$ cat src/rtl/dwell_timer.sv
// dwell_timer: clear/enable counter that flags the last cycle of a DWELL-long
// hold so the caller can sample on the following cycle.
module dwell_timer #(
  parameter int DWELL = 4
) (
  input  logic clk,
  input  logic rst_n,
  input  logic clr,
  input  logic en,
  output logic tc
);
  localparam int W = $clog2(DWELL) + 1;
  localparam logic [W-1:0] LAST = W'(DWELL - 1);
  logic [W-1:0] cnt;
  always_ff @(posedge clk or negedge rst_n)
    if (!rst_n) cnt <= '0;
    else cnt <= clr ? '0 : en ? cnt + 1'b1 : cnt;
  assign tc = en && cnt == LAST;
endmodule

$ cat config.mk
export PLATFORM = ihp-sg13g2
export DESIGN_NAME = dwell_timer
export DESIGN_NICKNAME = d
export VERILOG_FILES = /design/src/rtl/dwell_timer.sv
export SDC_FILE = /design/constraint.sdc
export NUM_CORES = 1
export LEC_CHECK = 0
export BUFFER_PORTS_ARGS = -buffer_cell sg13g2_buf_1
export CORE_AREA = 25 25 88 91
export DETAILED_ROUTE_END_ITERATION = 16
export DIE_AREA = 0 0 113 116
export PLACE_DENSITY_LB_ADDON = 0.25
export SYNTH_ARGS = -nofsm -noshare
export SYNTH_HDL_FRONTEND = slang
export SYNTH_SLANG_ARGS = --single-unit
$ cat constraint.sdc
create_clock -name clk -period 0.8 [get_ports clk]
set_input_delay 0.16 -clock clk [delete_from_list [all_inputs] [get_ports clk]]
set_output_delay 0.16 -clock clk [all_outputs]
set_load 0.05 [all_outputs]
==> summary.md, run 1 <==
| Metric | Value |
|---|---|
| Port bufs | `4` |
| Synthesized cell area | `236 µm²` |
| Worst reg2reg path startpoint | `cnt[0]` |
| GP Congestion | `approximately 0.48` |
| Metal3 WL | `295 µm` |
| Mapped Cells | `12` |
| Xor and xnor fraction of the mapped netlist area | `0.185` |
| CP Cell Sequence | `nand3_1 > nor2_2 > buf_8` |
| Number of buffers added for setup after CTS | `0` |
| CP max FO | `3` |
| Final Hold Fails | `0` |
| Pwr Density | `approximately 1100 nW/µm²` |
| Metal2 WL | `200 µm` |
| Setup repair after global routing missed its margin | `true` |
| H-tree levels | `1` |
| WP data required | `640 ps` |
| Final setup fails | `0` |
| Initial core utilization | `0.0588` |
| First-pass GRT wire length | `727 µm` |
| Worst stage delay on the critical path | `190 ps` |
| Filler Cells Inserted | `314` |
| GRT overflow | `0` |
| Vias in the first global route | `117` |
| Register bank with the most flops | `cnt` |
| Maximum buffer depth of the clock tree | `2` |
| FF/Latch Area | `149 µm²` |
| Synthesized flop and latch total | `3` |
| Crit-path slowest cell | `dfrbpq_2` |
| CP Buf/Inv Count | `1` |
| Largest family of logic cells by synthesized area | `simple AND/OR/NAND/NOR gates` |
| Final period utilization | `0.993` |
| DRC | `0` |
| WHS Endpoint | `cnt[0]` |
| Antenna violations before repair | `0` |
| Max-cap viol count | `0` |
| Seq/Total Area, Yosys | `0.623` |
| Slack of the critical path | `5.93 ps` |
| Initial DRC count | `1` |
| Layout area overhead | `38.5%` |
| Worst Reg2Reg Path Length in Cells | `4` |
| Worst skew pair latency | `between 100 and 150 ps` |
| Post-synth cell types | `6` |
| Root Buffer | `buf_2` |
| Vias/cell | `4.14` |
| CTS clk-pin slew, worst paths | `30 ps` |
| Worst Path Arrival | `630 ps` |
| Hold_buf cts | `0` |
| Die area | `roughly 13000 µm²` |
| Tapcells | `0` |
| Largest net degree at the start of global routing | `4` |
| Worst Hold Launch | `clr` |
| Routed WL | `roughly 500 µm` |
| Max-fanout violation count | `0` |
| Worst hold slack | `~170 ps` |
| Metal4 wire len | `0 µm` |
| Placed insts | `17` |
| Largest delay share family, worst path | `simple AND/OR/NAND/NOR gates` |
| # rows | `17` |
| Max FFs per register | `3` |
| Crit path launch type | `flip-flop` |
| F_max | `1260 MHz` |
| Die Y | `roughly 120 µm` |
| Largest area contributor in the netlist | `dfrbpq_1` |
| Outcome | `complete, no violations` |
| Layout Skew | `0.325 ps` |
| Core area | `4010 µm²` |
| Critical R2R Capture | `cnt[2]` |
| Ant. Diodes | `0` |
| Worst Hold Depth | `2` |
| Max_slew headroom | `0.958` |
| Biggest regs | `cnt (3)` |
| TritonCTS Buffers | `3` |
| Multiplexer share of the synthesized area | `0` |
| Multi-input combinational cell area | `92.5 µm²` |
| Ys Warns | `1` |
| Final slew viol count | `0` |
| Fraction of the mapped netlist area in compound gates | `0` |
| Slew @ Worst Pin | `105 ps` |
| Flop-to-flop setup slack | `130 ps` |
| CTS tree | `done` |
| Most area-consuming cells after synthesis | `dfrbpq_1, nor2_1, xor2_1` |
| Initial DRT Pass Iterations | `2` |
| Gr usage total | `0.00658` |
| Post-route minimum period | `slightly below 800 ps` |
| Fin util | `0.0814` |
| Crit. End Element | `primary output` |
| Routed Antenna Nets | `0` |
| Setup Crit Path Kind | `reg -> out` |
| Syn Nets | `16` |
| Yosys top cell area share | `0.623` |
| Peak supply drop | `0.907 mV` |
| Simple-gate portion of the synthesized area | `0.192` |
| Share of cells above drive strength 1 | `0.286` |
| Hold crit path type | `in -> reg` |
| Die W | `113 µm` |
| Syn_area_per_cell | `around 20 µm²` |
| Non-filler instance count after layout | `21` |
| Via Count | `87` |
| Setup WS pre-CTS | `66.5 ps` |
| NumNets Final | `26` |
| P_leak | `between 200 and 250 nW` |
| Average wire per standard cell | `about 24 µm` |
| IO Count | `5` |
| Sink Count | `3` |
## per-stage QoR
stage / instance area [µm²] / TNS [ps] / total power [mW]
6_report: 327 / 0 / 0.368
5_1_grt: 327 / -54.3 / 0.388
3_3_place_gp: 288 / 0 / 0.244
4_1_cts: 325 / 0 / 0.371
3_5_place_dp: 288 / 0 / 0.244
2_1_floorplan: 236 / 0 / 0.233
## cells in the mapped netlist
cell / instances
xor2_1: 2
nand3_1: 1
xnor2_1: 1
dfrbpq_1: 3
nor2_1: 4
nand2_1: 1
## layout make-up
cell class,instances,share of cell area
Sequential cell,3,0.456
Multi-Input combinational cell,9,0.283
Timing Repair Buffer,5,0.161
Clock buffer,3,0.0833
Clock inverter,1,0.0167
## cell families (layout without fill, tap and decap cells)
logic type	Yosys count	after routing
xor gates and xnor gates	3	3
buffers and inverters	0	9
DFF	3	3
and+or+nand+nor	6	6
## worst reg2reg max path, stage delays in order, from the launching register on
cell and delay, ps:
dfrbpq_2 190, nand3_1 120, buf_1 100, xor2_1 90
nor2_1 50
## metal layers
metal	GRT usage	part of all wire	vias up
Metal1	-	-	57
Metal2	0.0120	0.40	30
Metal3	0.0140	0.59	0
Metal4	0	0	0
Metal5	0	0	-
## worst max-delay path by stage
stage	from	to	slack, ps	depth (start not counted)
2_1_floorplan	cnt[0]	tc	6	2
5_1_grt	cnt[0]	tc	-50	3
3_3_place_gp	en	tc	60	4
6_report	cnt[0]	tc	6	3
4_1_cts	cnt[0]	tc	5	3
3_5_place_dp	en	tc	70	4
## repair_timing
| item | 4_1_cts | 5_1_grt |
|---|---|---|
| resized for setup | 1 | 1 |
| pin swaps | 0 | 2 |
| gates cloned | 0 | 0 |
| setup endpoints to repair | 1 | 1 |
## cell usage in the layout (no fill, tap or decap)
cell type / instances
buf_1: 4
nand2_1: 1
nand3_1: 1
dfrbpq_1: 2
dfrbpq_2: 1
inv_1: 1
nor2_2: 1
xnor2_1: 1
xor2_1: 2
nor2_1: 3
buf_2: 3
buf_8: 1
## power breakdown
group	switching [mW]	internal (mW)
clock	0.0473	0.0767
sequential	0.00452	0.217
combinational	0.0115	0.0111
total	0.0632	0.305
Note: power is estimated with default switching activity, not from simulation.
==> run 2, diff against run 1 <==
--- a/config.mk
+++ b/config.mk
@@ -6,9 +6,9 @@
 export NUM_CORES = 1
 export LEC_CHECK = 0
 export BUFFER_PORTS_ARGS = -buffer_cell sg13g2_buf_1
-export CORE_AREA = 25 25 88 91
+export CORE_AREA = 22 22 85 88
 export DETAILED_ROUTE_END_ITERATION = 16
-export DIE_AREA = 0 0 113 116
+export DIE_AREA = 0 0 107 110
 export PLACE_DENSITY_LB_ADDON = 0.25
 export SYNTH_ARGS = -nofsm -noshare
 export SYNTH_HDL_FRONTEND = slang
==> run 2 against run 1 <==
First-iteration DRC count fell by 100%. Sequential share of layout area decreased by 2.6 points. Clock-buffer cell count did not move. Sequential power barely moved. Via count rose by 22%. Clock skew is essentially flat. Routed wire length up 2.2%. Final cell count increased by 14%. Total power up 1.5%. Largest power group unchanged.
==> summary.md, run 2 (synthesis results as in run 1) <==
| Metric | Value |
|---|---|
| Outcome | `complete, no violations` |
| Antenna violations before repair | `0 (unchanged)` |
| WP data required | `640 ps (about the same)` |
| First-pass GRT wire length | `748 µm (+2.9%)` |
| H-tree levels | `1 (unchanged)` |
| # rows | `17 (unchanged)` |
| Layout area overhead | `48.5%` |
| Placed Area | `288 µm² (unchanged)` |
| Metal4 wire len | `0 µm (unchanged)` |
| NumNets Final | `29 (+12%)` |
| Placed insts | `17 (unchanged)` |
| Maximum buffer depth of the clock tree | `2 (unchanged)` |
| Worst skew pair latency | `130 ps (about the same)` |
| Initial DRC count | `0 (-1)` |
| Hold_buf cts | `0 (unchanged)` |
| Share of cells above drive strength 1 | `0.292 (+0.00595)` |
| Max_slew headroom | `0.961 (+0.00299)` |
| Port bufs | `4 (unchanged)` |
| Sink Count | `3 (unchanged)` |
| Metal2 WL | `184 µm (-8.0%)` |
| GRT overflow | `0 (unchanged)` |
| DRC | `0 (unchanged)` |
| Pwr Density | `1070 nW/µm² (-5.4%)` |
| Routed Antenna Nets | `0 (unchanged)` |
| CP Cell Sequence | `nand3_1 > nor2_2 > buf_8` |
| Crit. End Element | `primary output` |
| Setup repair after global routing missed its margin | `true` |
| Most frequent cells in the layout | `buf_1, nor2_1, buf_2` |
| Design Area, Final | `350 µm² (+7.2%)` |
| Non-filler instance count after layout | `24 (+14%)` |
| Top Metal Used | `Metal3` |
| Crit path launch type | `flip-flop` |
| Final period utilization | `0.966 (-0.0264)` |
| Hold crit path type | `in -> reg` |
| Metal3 WL | `323 µm (+9.5%)` |
| Register bank with the most flops | `cnt` |
| Max-fanout violation count | `0 (unchanged)` |
| Final setup fails | `0 (unchanged)` |
| Die Y | `110 µm (-5.2%)` |
| CTS tree | `done` |
| Die W | `107 µm (-5.3%)` |
| Pwr Total | `374 µW (+1.5%)` |
| Worst hold slack | `179 ps (+4.49 ps)` |
| Crit-path slowest cell | `dfrbpq_2` |
| Core area | `4040 µm² (+0.77%)` |
| Ant. Diodes | `0 (unchanged)` |
| GP Congestion | `0.467 (-2.5%)` |
| Layout Skew | `0.254 ps (-0.0711 ps)` |
| Dpl hpwl | `between 300 and 400 µm` |
| Initial core utilization | `0.0584 (-0.000449)` |
| Setup Crit Path Kind | `reg -> out` |
| CP max FO | `2 (-1)` |
| Routed WL | `507 µm (+2.2%)` |
| F_max | `1290 MHz (+2.7%)` |
| Post-route minimum period | `773 ps (-21.1 ps)` |
| Worst stage delay on the critical path | `180 ps (about the same)` |
| IO Count | `5 (unchanged)` |
| TritonCTS Buffers | `3 (unchanged)` |
| Average wire per standard cell | `21.1 µm (-11%)` |
| Final slew viol count | `0 (unchanged)` |
| Largest net degree at the start of global routing | `4 (unchanged)` |
| Biggest regs | `cnt (3)` |
| Vias/cell | `4.42 (+6.6%)` |
| Slew @ Worst Pin | `97.6 ps (-7.48 ps)` |
| Root Buffer | `buf_2` |
| Max FFs per register | `3 (unchanged)` |
| Gr usage total | `0.00773 (+0.00115)` |
| Die area | `11800 µm² (-10%)` |
| Final Hold Fails | `0 (unchanged)` |
| Worst Path Arrival | `610 ps (-20 ps)` |
| Commonest non-fill, non-tap cell in the layout | `buf_1` |
| Filler Cells Inserted | `324 (+3.2%)` |
| P_leak | `229 nW (-0.32%)` |
| Via Count | `106 (+22%)` |
| Max-cap viol count | `0 (unchanged)` |
| Tapcells | `0 (unchanged)` |
| Vias in the first global route | `119 (+1.7%)` |
| Initial DRT Pass Iterations | `1 (-1)` |
| Peak supply drop | `2.47 mV (+170%)` |
| CTS clk-pin slew, worst paths | `30 ps (about the same)` |
## run 2: changes by cell type in the layout (fill, tap and decap cells not counted)
cell      before  now
dfrbpq_2       1    2
dfrbpq_1       2    1
buf_1          4    7
## run 2: critical path, delay by kind of cell (launching register included)
kind                   cells  cell delay (ps)
buffers and inverters      1              100
and+or+nand+nor            2              200
DFF                        1              180
## run 2: layer usage
metal	global-route usage	up-vias
Metal3	0.0166	0
Metal2	0.0139	43
Metal1	-	63
Metal4	0	0
Metal5	0	-
## run 2: stage by stage
stage / TNS [ps] / utilization / setup WS [ps]
2_1_floorplan: 0 / - / 6.23
5_1_grt: -25.2 / 0.0867 / -25.2
3_5_place_dp: 0 / 0.0714 / 50.5
4_1_cts: 0 / 0.0826 / 2.06
6_report: 0 / 0.0867 / 27.0
3_3_place_gp: 0 / 0.0714 / 66.1
## run 2: layout make-up
| class | count | area (µm²) | share of cell area |
|---|---|---|---|
| sequential | 3 | 151 | 0.430 |
| multi-input combinational | 9 | 92.5 | 0.264 |
| timing repair buffer | 8 | 74.4 | 0.212 |
| clock buffer | 3 | 27.2 | 0.0777 |
| clock inverter | 1 | 5.44 | 0.0155 |
## run 2: path summary, 6_finish.rpt
check | startpoint | end | slack (ps) | cells past startpoint
max | cnt[1] | tc | 30 | 3
min | clr | cnt[2] | 180 | 2
max reg2reg | cnt[1] | cnt[2] | 90 | 5
min reg2reg | cnt[2] | cnt[2] | 350 | 2
max in group asynchronous | rst_n | cnt[2] | 530 | 1
min in group asynchronous | rst_n | cnt[0] | 250 | 1
## run 2: where the power goes
group / switching [mW] / internal [mW]
sequential: 0.00276 / 0.218
combinational: 0.0150 / 0.0138
clock: 0.0471 / 0.0767
total: 0.0649 / 0.309
## run 2: repair_timing
action                                  in CTS  in global routing
endpoints found under the setup margin       1                  1
cloned                                       0                  0
setup buffers                                1                  2
resized for setup                            2                  1
endpoints found under the hold margin        0                  0
pin swaps                                    2                  2
==> run 3, diff against run 2 <==
--- a/config.mk
+++ b/config.mk
@@ -9,7 +9,7 @@
 export CORE_AREA = 22 22 85 88
 export DETAILED_ROUTE_END_ITERATION = 16
 export DIE_AREA = 0 0 107 110
-export PLACE_DENSITY_LB_ADDON = 0.25
+export PLACE_DENSITY = 0.3
 export SYNTH_ARGS = -nofsm -noshare
 export SYNTH_HDL_FRONTEND = slang
 export SYNTH_SLANG_ARGS = --single-unit
==> run 3 against run 2 <==
Via count is 11% lower. Total power is 1.2% lower. Largest power group unchanged. Die area stayed put. Final cell count is 8.3% lower. Clock power hardly changed. Utilization is 0.36 points lower. Setup slack better by 2.6 ps. Critical endpoint unchanged.
==> summary.md, run 3 (synthesis results as in run 1) <==
| Metric | Value |
|---|---|
| Outcome | `complete, no violations` |
| Max FFs per register | `3 (unchanged)` |
| Max-cap viol count | `0 (unchanged)` |
| Largest net degree at the start of global routing | `4 (unchanged)` |
| Hold crit path type | `in -> reg` |
| WP data required | `640 ps (about the same)` |
| Clk pwr share | `0.337 (+0.005)` |
| Worst Path Arrival | `610 ps (about the same)` |
| Switching fraction of total power | `0.170 (-0.00343)` |
| Average wire per standard cell | `21.0 µm (-0.59%)` |
| Combinational share of power | `0.060 (-0.017)` |
| Initial DRC count | `4 (+4)` |
| Final period utilization | `0.963 (-0.00329)` |
| DRC | `0 (unchanged)` |
| Port bufs | `4 (unchanged)` |
| Die W | `107 µm (unchanged)` |
| Design Area, Final | `336 µm² (-4.1%)` |
| NumNets Final | `27 (-6.9%)` |
| GP Congestion | `0.467 (about the same)` |
| CTS tree | `done` |
| Worst stage delay on the critical path | `190 ps (about the same)` |
| First-pass GRT wire length | `720 µm (-3.7%)` |
| Placed Area | `288 µm² (unchanged)` |
| Final slew viol count | `0 (unchanged)` |
| Final setup fails | `0 (unchanged)` |
| Crit. End Element | `primary output` |
| Pwr Density | `1100 nW/µm² (+3.0%)` |
| Vias/cell | `4.27 (-3.3%)` |
| Register bank with the most flops | `cnt` |
| Commonest non-fill, non-tap cell in the layout | `buf_1` |
| Reg power frac | `0.603 (+0.012)` |
| Int Pwr | `306 µW (-0.82%)` |
| Biggest regs | `cnt (3)` |
| CP Cell Sequence | `nand3_1 > nor2_2 > buf_8` |
| Ant. Diodes | `0 (unchanged)` |
| Final Hold Fails | `0 (unchanged)` |
| F_max | `1300 MHz (+0.34%)` |
| GRT overflow | `0 (unchanged)` |
| Antenna violations before repair | `0 (unchanged)` |
| Max_slew headroom | `0.962 (about the same)` |
| Slew @ Worst Pin | `95.9 ps (-1.72 ps)` |
| IO Count | `5 (unchanged)` |
| Root Buffer | `buf_2` |
| P_leak | `230 nW (+0.59%)` |
| Worst reg2reg path startpoint | `cnt[1]` |
| Largest delay share family, worst path | `flip-flops` |
| Layout Skew | `0.0308 ps (-0.223 ps)` |
| CP max FO | `2 (unchanged)` |
| Vias in the first global route | `118 (-0.84%)` |
| Most frequent cells in the layout | `buf_1, nor2_1, buf_2` |
| Worst skew pair latency | `130 ps (about the same)` |
| Sw Pwr | `62.8 µW (-3.2%)` |
| Die area | `11800 µm² (unchanged)` |
| Setup WS pre-CTS | `61.6 ps (+11.1 ps)` |
| Gr usage total | `0.00746 (-0.000270)` |
| Setup Crit Path Kind | `reg -> out` |
| Layout area overhead | `42.3%` |
| Share of cells above drive strength 1 | `0.318 (+0.0265)` |
| Non-filler instance count after layout | `22 (-8.3%)` |
| Maximum buffer depth of the clock tree | `2 (unchanged)` |
| Worst setup startpoint | `cnt[1]` |
| Tapcells | `0 (unchanged)` |
| # rows | `17 (unchanged)` |
| Initial DRT Pass Iterations | `2 (+1)` |
| Die Y | `110 µm (unchanged)` |
| TritonCTS Buffers | `3 (unchanged)` |
| Routed WL | `462 µm (-8.9%)` |
| CTS clk-pin slew, worst paths | `30 ps (about the same)` |
| Placed insts | `17 (unchanged)` |
| Sink Count | `3 (unchanged)` |
| Setup repair after global routing missed its margin | `true` |
| Post-route minimum period | `770 ps (-2.64 ps)` |
| H-tree levels | `1 (unchanged)` |
| CP Buf/Inv Count | `1 (unchanged)` |
| Crit path launch type | `flip-flop` |
| Routed Antenna Nets | `0 (unchanged)` |
| Fin util | `0.0831 (-0.00359)` |
| Core area | `4040 µm² (unchanged)` |
| Crit-path slowest cell | `dfrbpq_2` |
| Via Count | `94 (-11%)` |
| Max-fanout violation count | `0 (unchanged)` |
| Slack of the critical path | `29.7 ps (+2.64 ps)` |
| Peak supply drop | `1.38 mV (-44%)` |
| Initial core utilization | `0.0584 (unchanged)` |
| Worst Hold Launch | `clr` |
-- run 3: cell count changes in the layout (fill, tap and decap cells not counted), sizes merged --
cell,delta
buf,-2
-- run 3: layout make-up --
cell class | instances | area, µm²
Sequential cell | 3 | 151
Clock buffer | 3 | 27.2
Clock inverter | 1 | 5.44
Fill cell | 322 | 3710
Multi-Input combinational cell | 9 | 92.5
Timing Repair Buffer | 6 | 59.9
-- run 3: power by group through the flow --
stage               sequential (mW)  clock (mW)  combinational (mW)
floorplan                     0.221           0              0.0115
global placement              0.222           0              0.0226
detailed placement            0.222           0              0.0224
CTS                           0.220       0.128              0.0227
global route                  0.223       0.141              0.0260
finish                        0.223       0.124              0.0222
-- run 3: metal layers --
| layer | up-vias | GRT usage | routed length, µm |
|---|---|---|---|
| Metal3 | 0 | 0.0169 | 296 |
| Metal1 | 59 | - | - |
| Metal5 | - | 0 | 0 |
| Metal2 | 35 | 0.0123 | 166 |
| Metal4 | 0 | 0 | 0 |
-- run 3: through the flow --
step	setup TNS (ps)	hold WS, ps	power [mW]
after global routing	-20.1	183	0.390
after CTS	0	182	0.370
final	0	175	0.369
after floorplan	0	216	0.233
after global placement	0	317	0.244
after detailed placement	0	326	0.244
-- run 3: worst paths after layout --
| kind | endpoint | slack (ps) | cells past startpoint |
|---|---|---|---|
| max | tc | 30 | 3 |
| min in group asynchronous | cnt[1] | 230 | 1 |
| max in group asynchronous | cnt[2] | 550 | 1 |
| min reg2reg | cnt[0] | 340 | 2 |
| max reg2reg | cnt[2] | 90 | 5 |
| min | cnt[0] | 180 | 2 |
-- run 3: repair_timing --
action / 4_1_cts / 5_1_grt
resized for setup: 1 / 2
hold buffers: 0 / 0
endpoints found under the setup margin: 1 / 1
setup buffers: 0 / 1
-- run 3: worst reg2reg max path, stage delays in order, from the launching register on --
cell      delay [ps]
dfrbpq_2         190
nand3_1          100
buf_1             90
buf_1             70
xor2_1            90
nor2_1            50
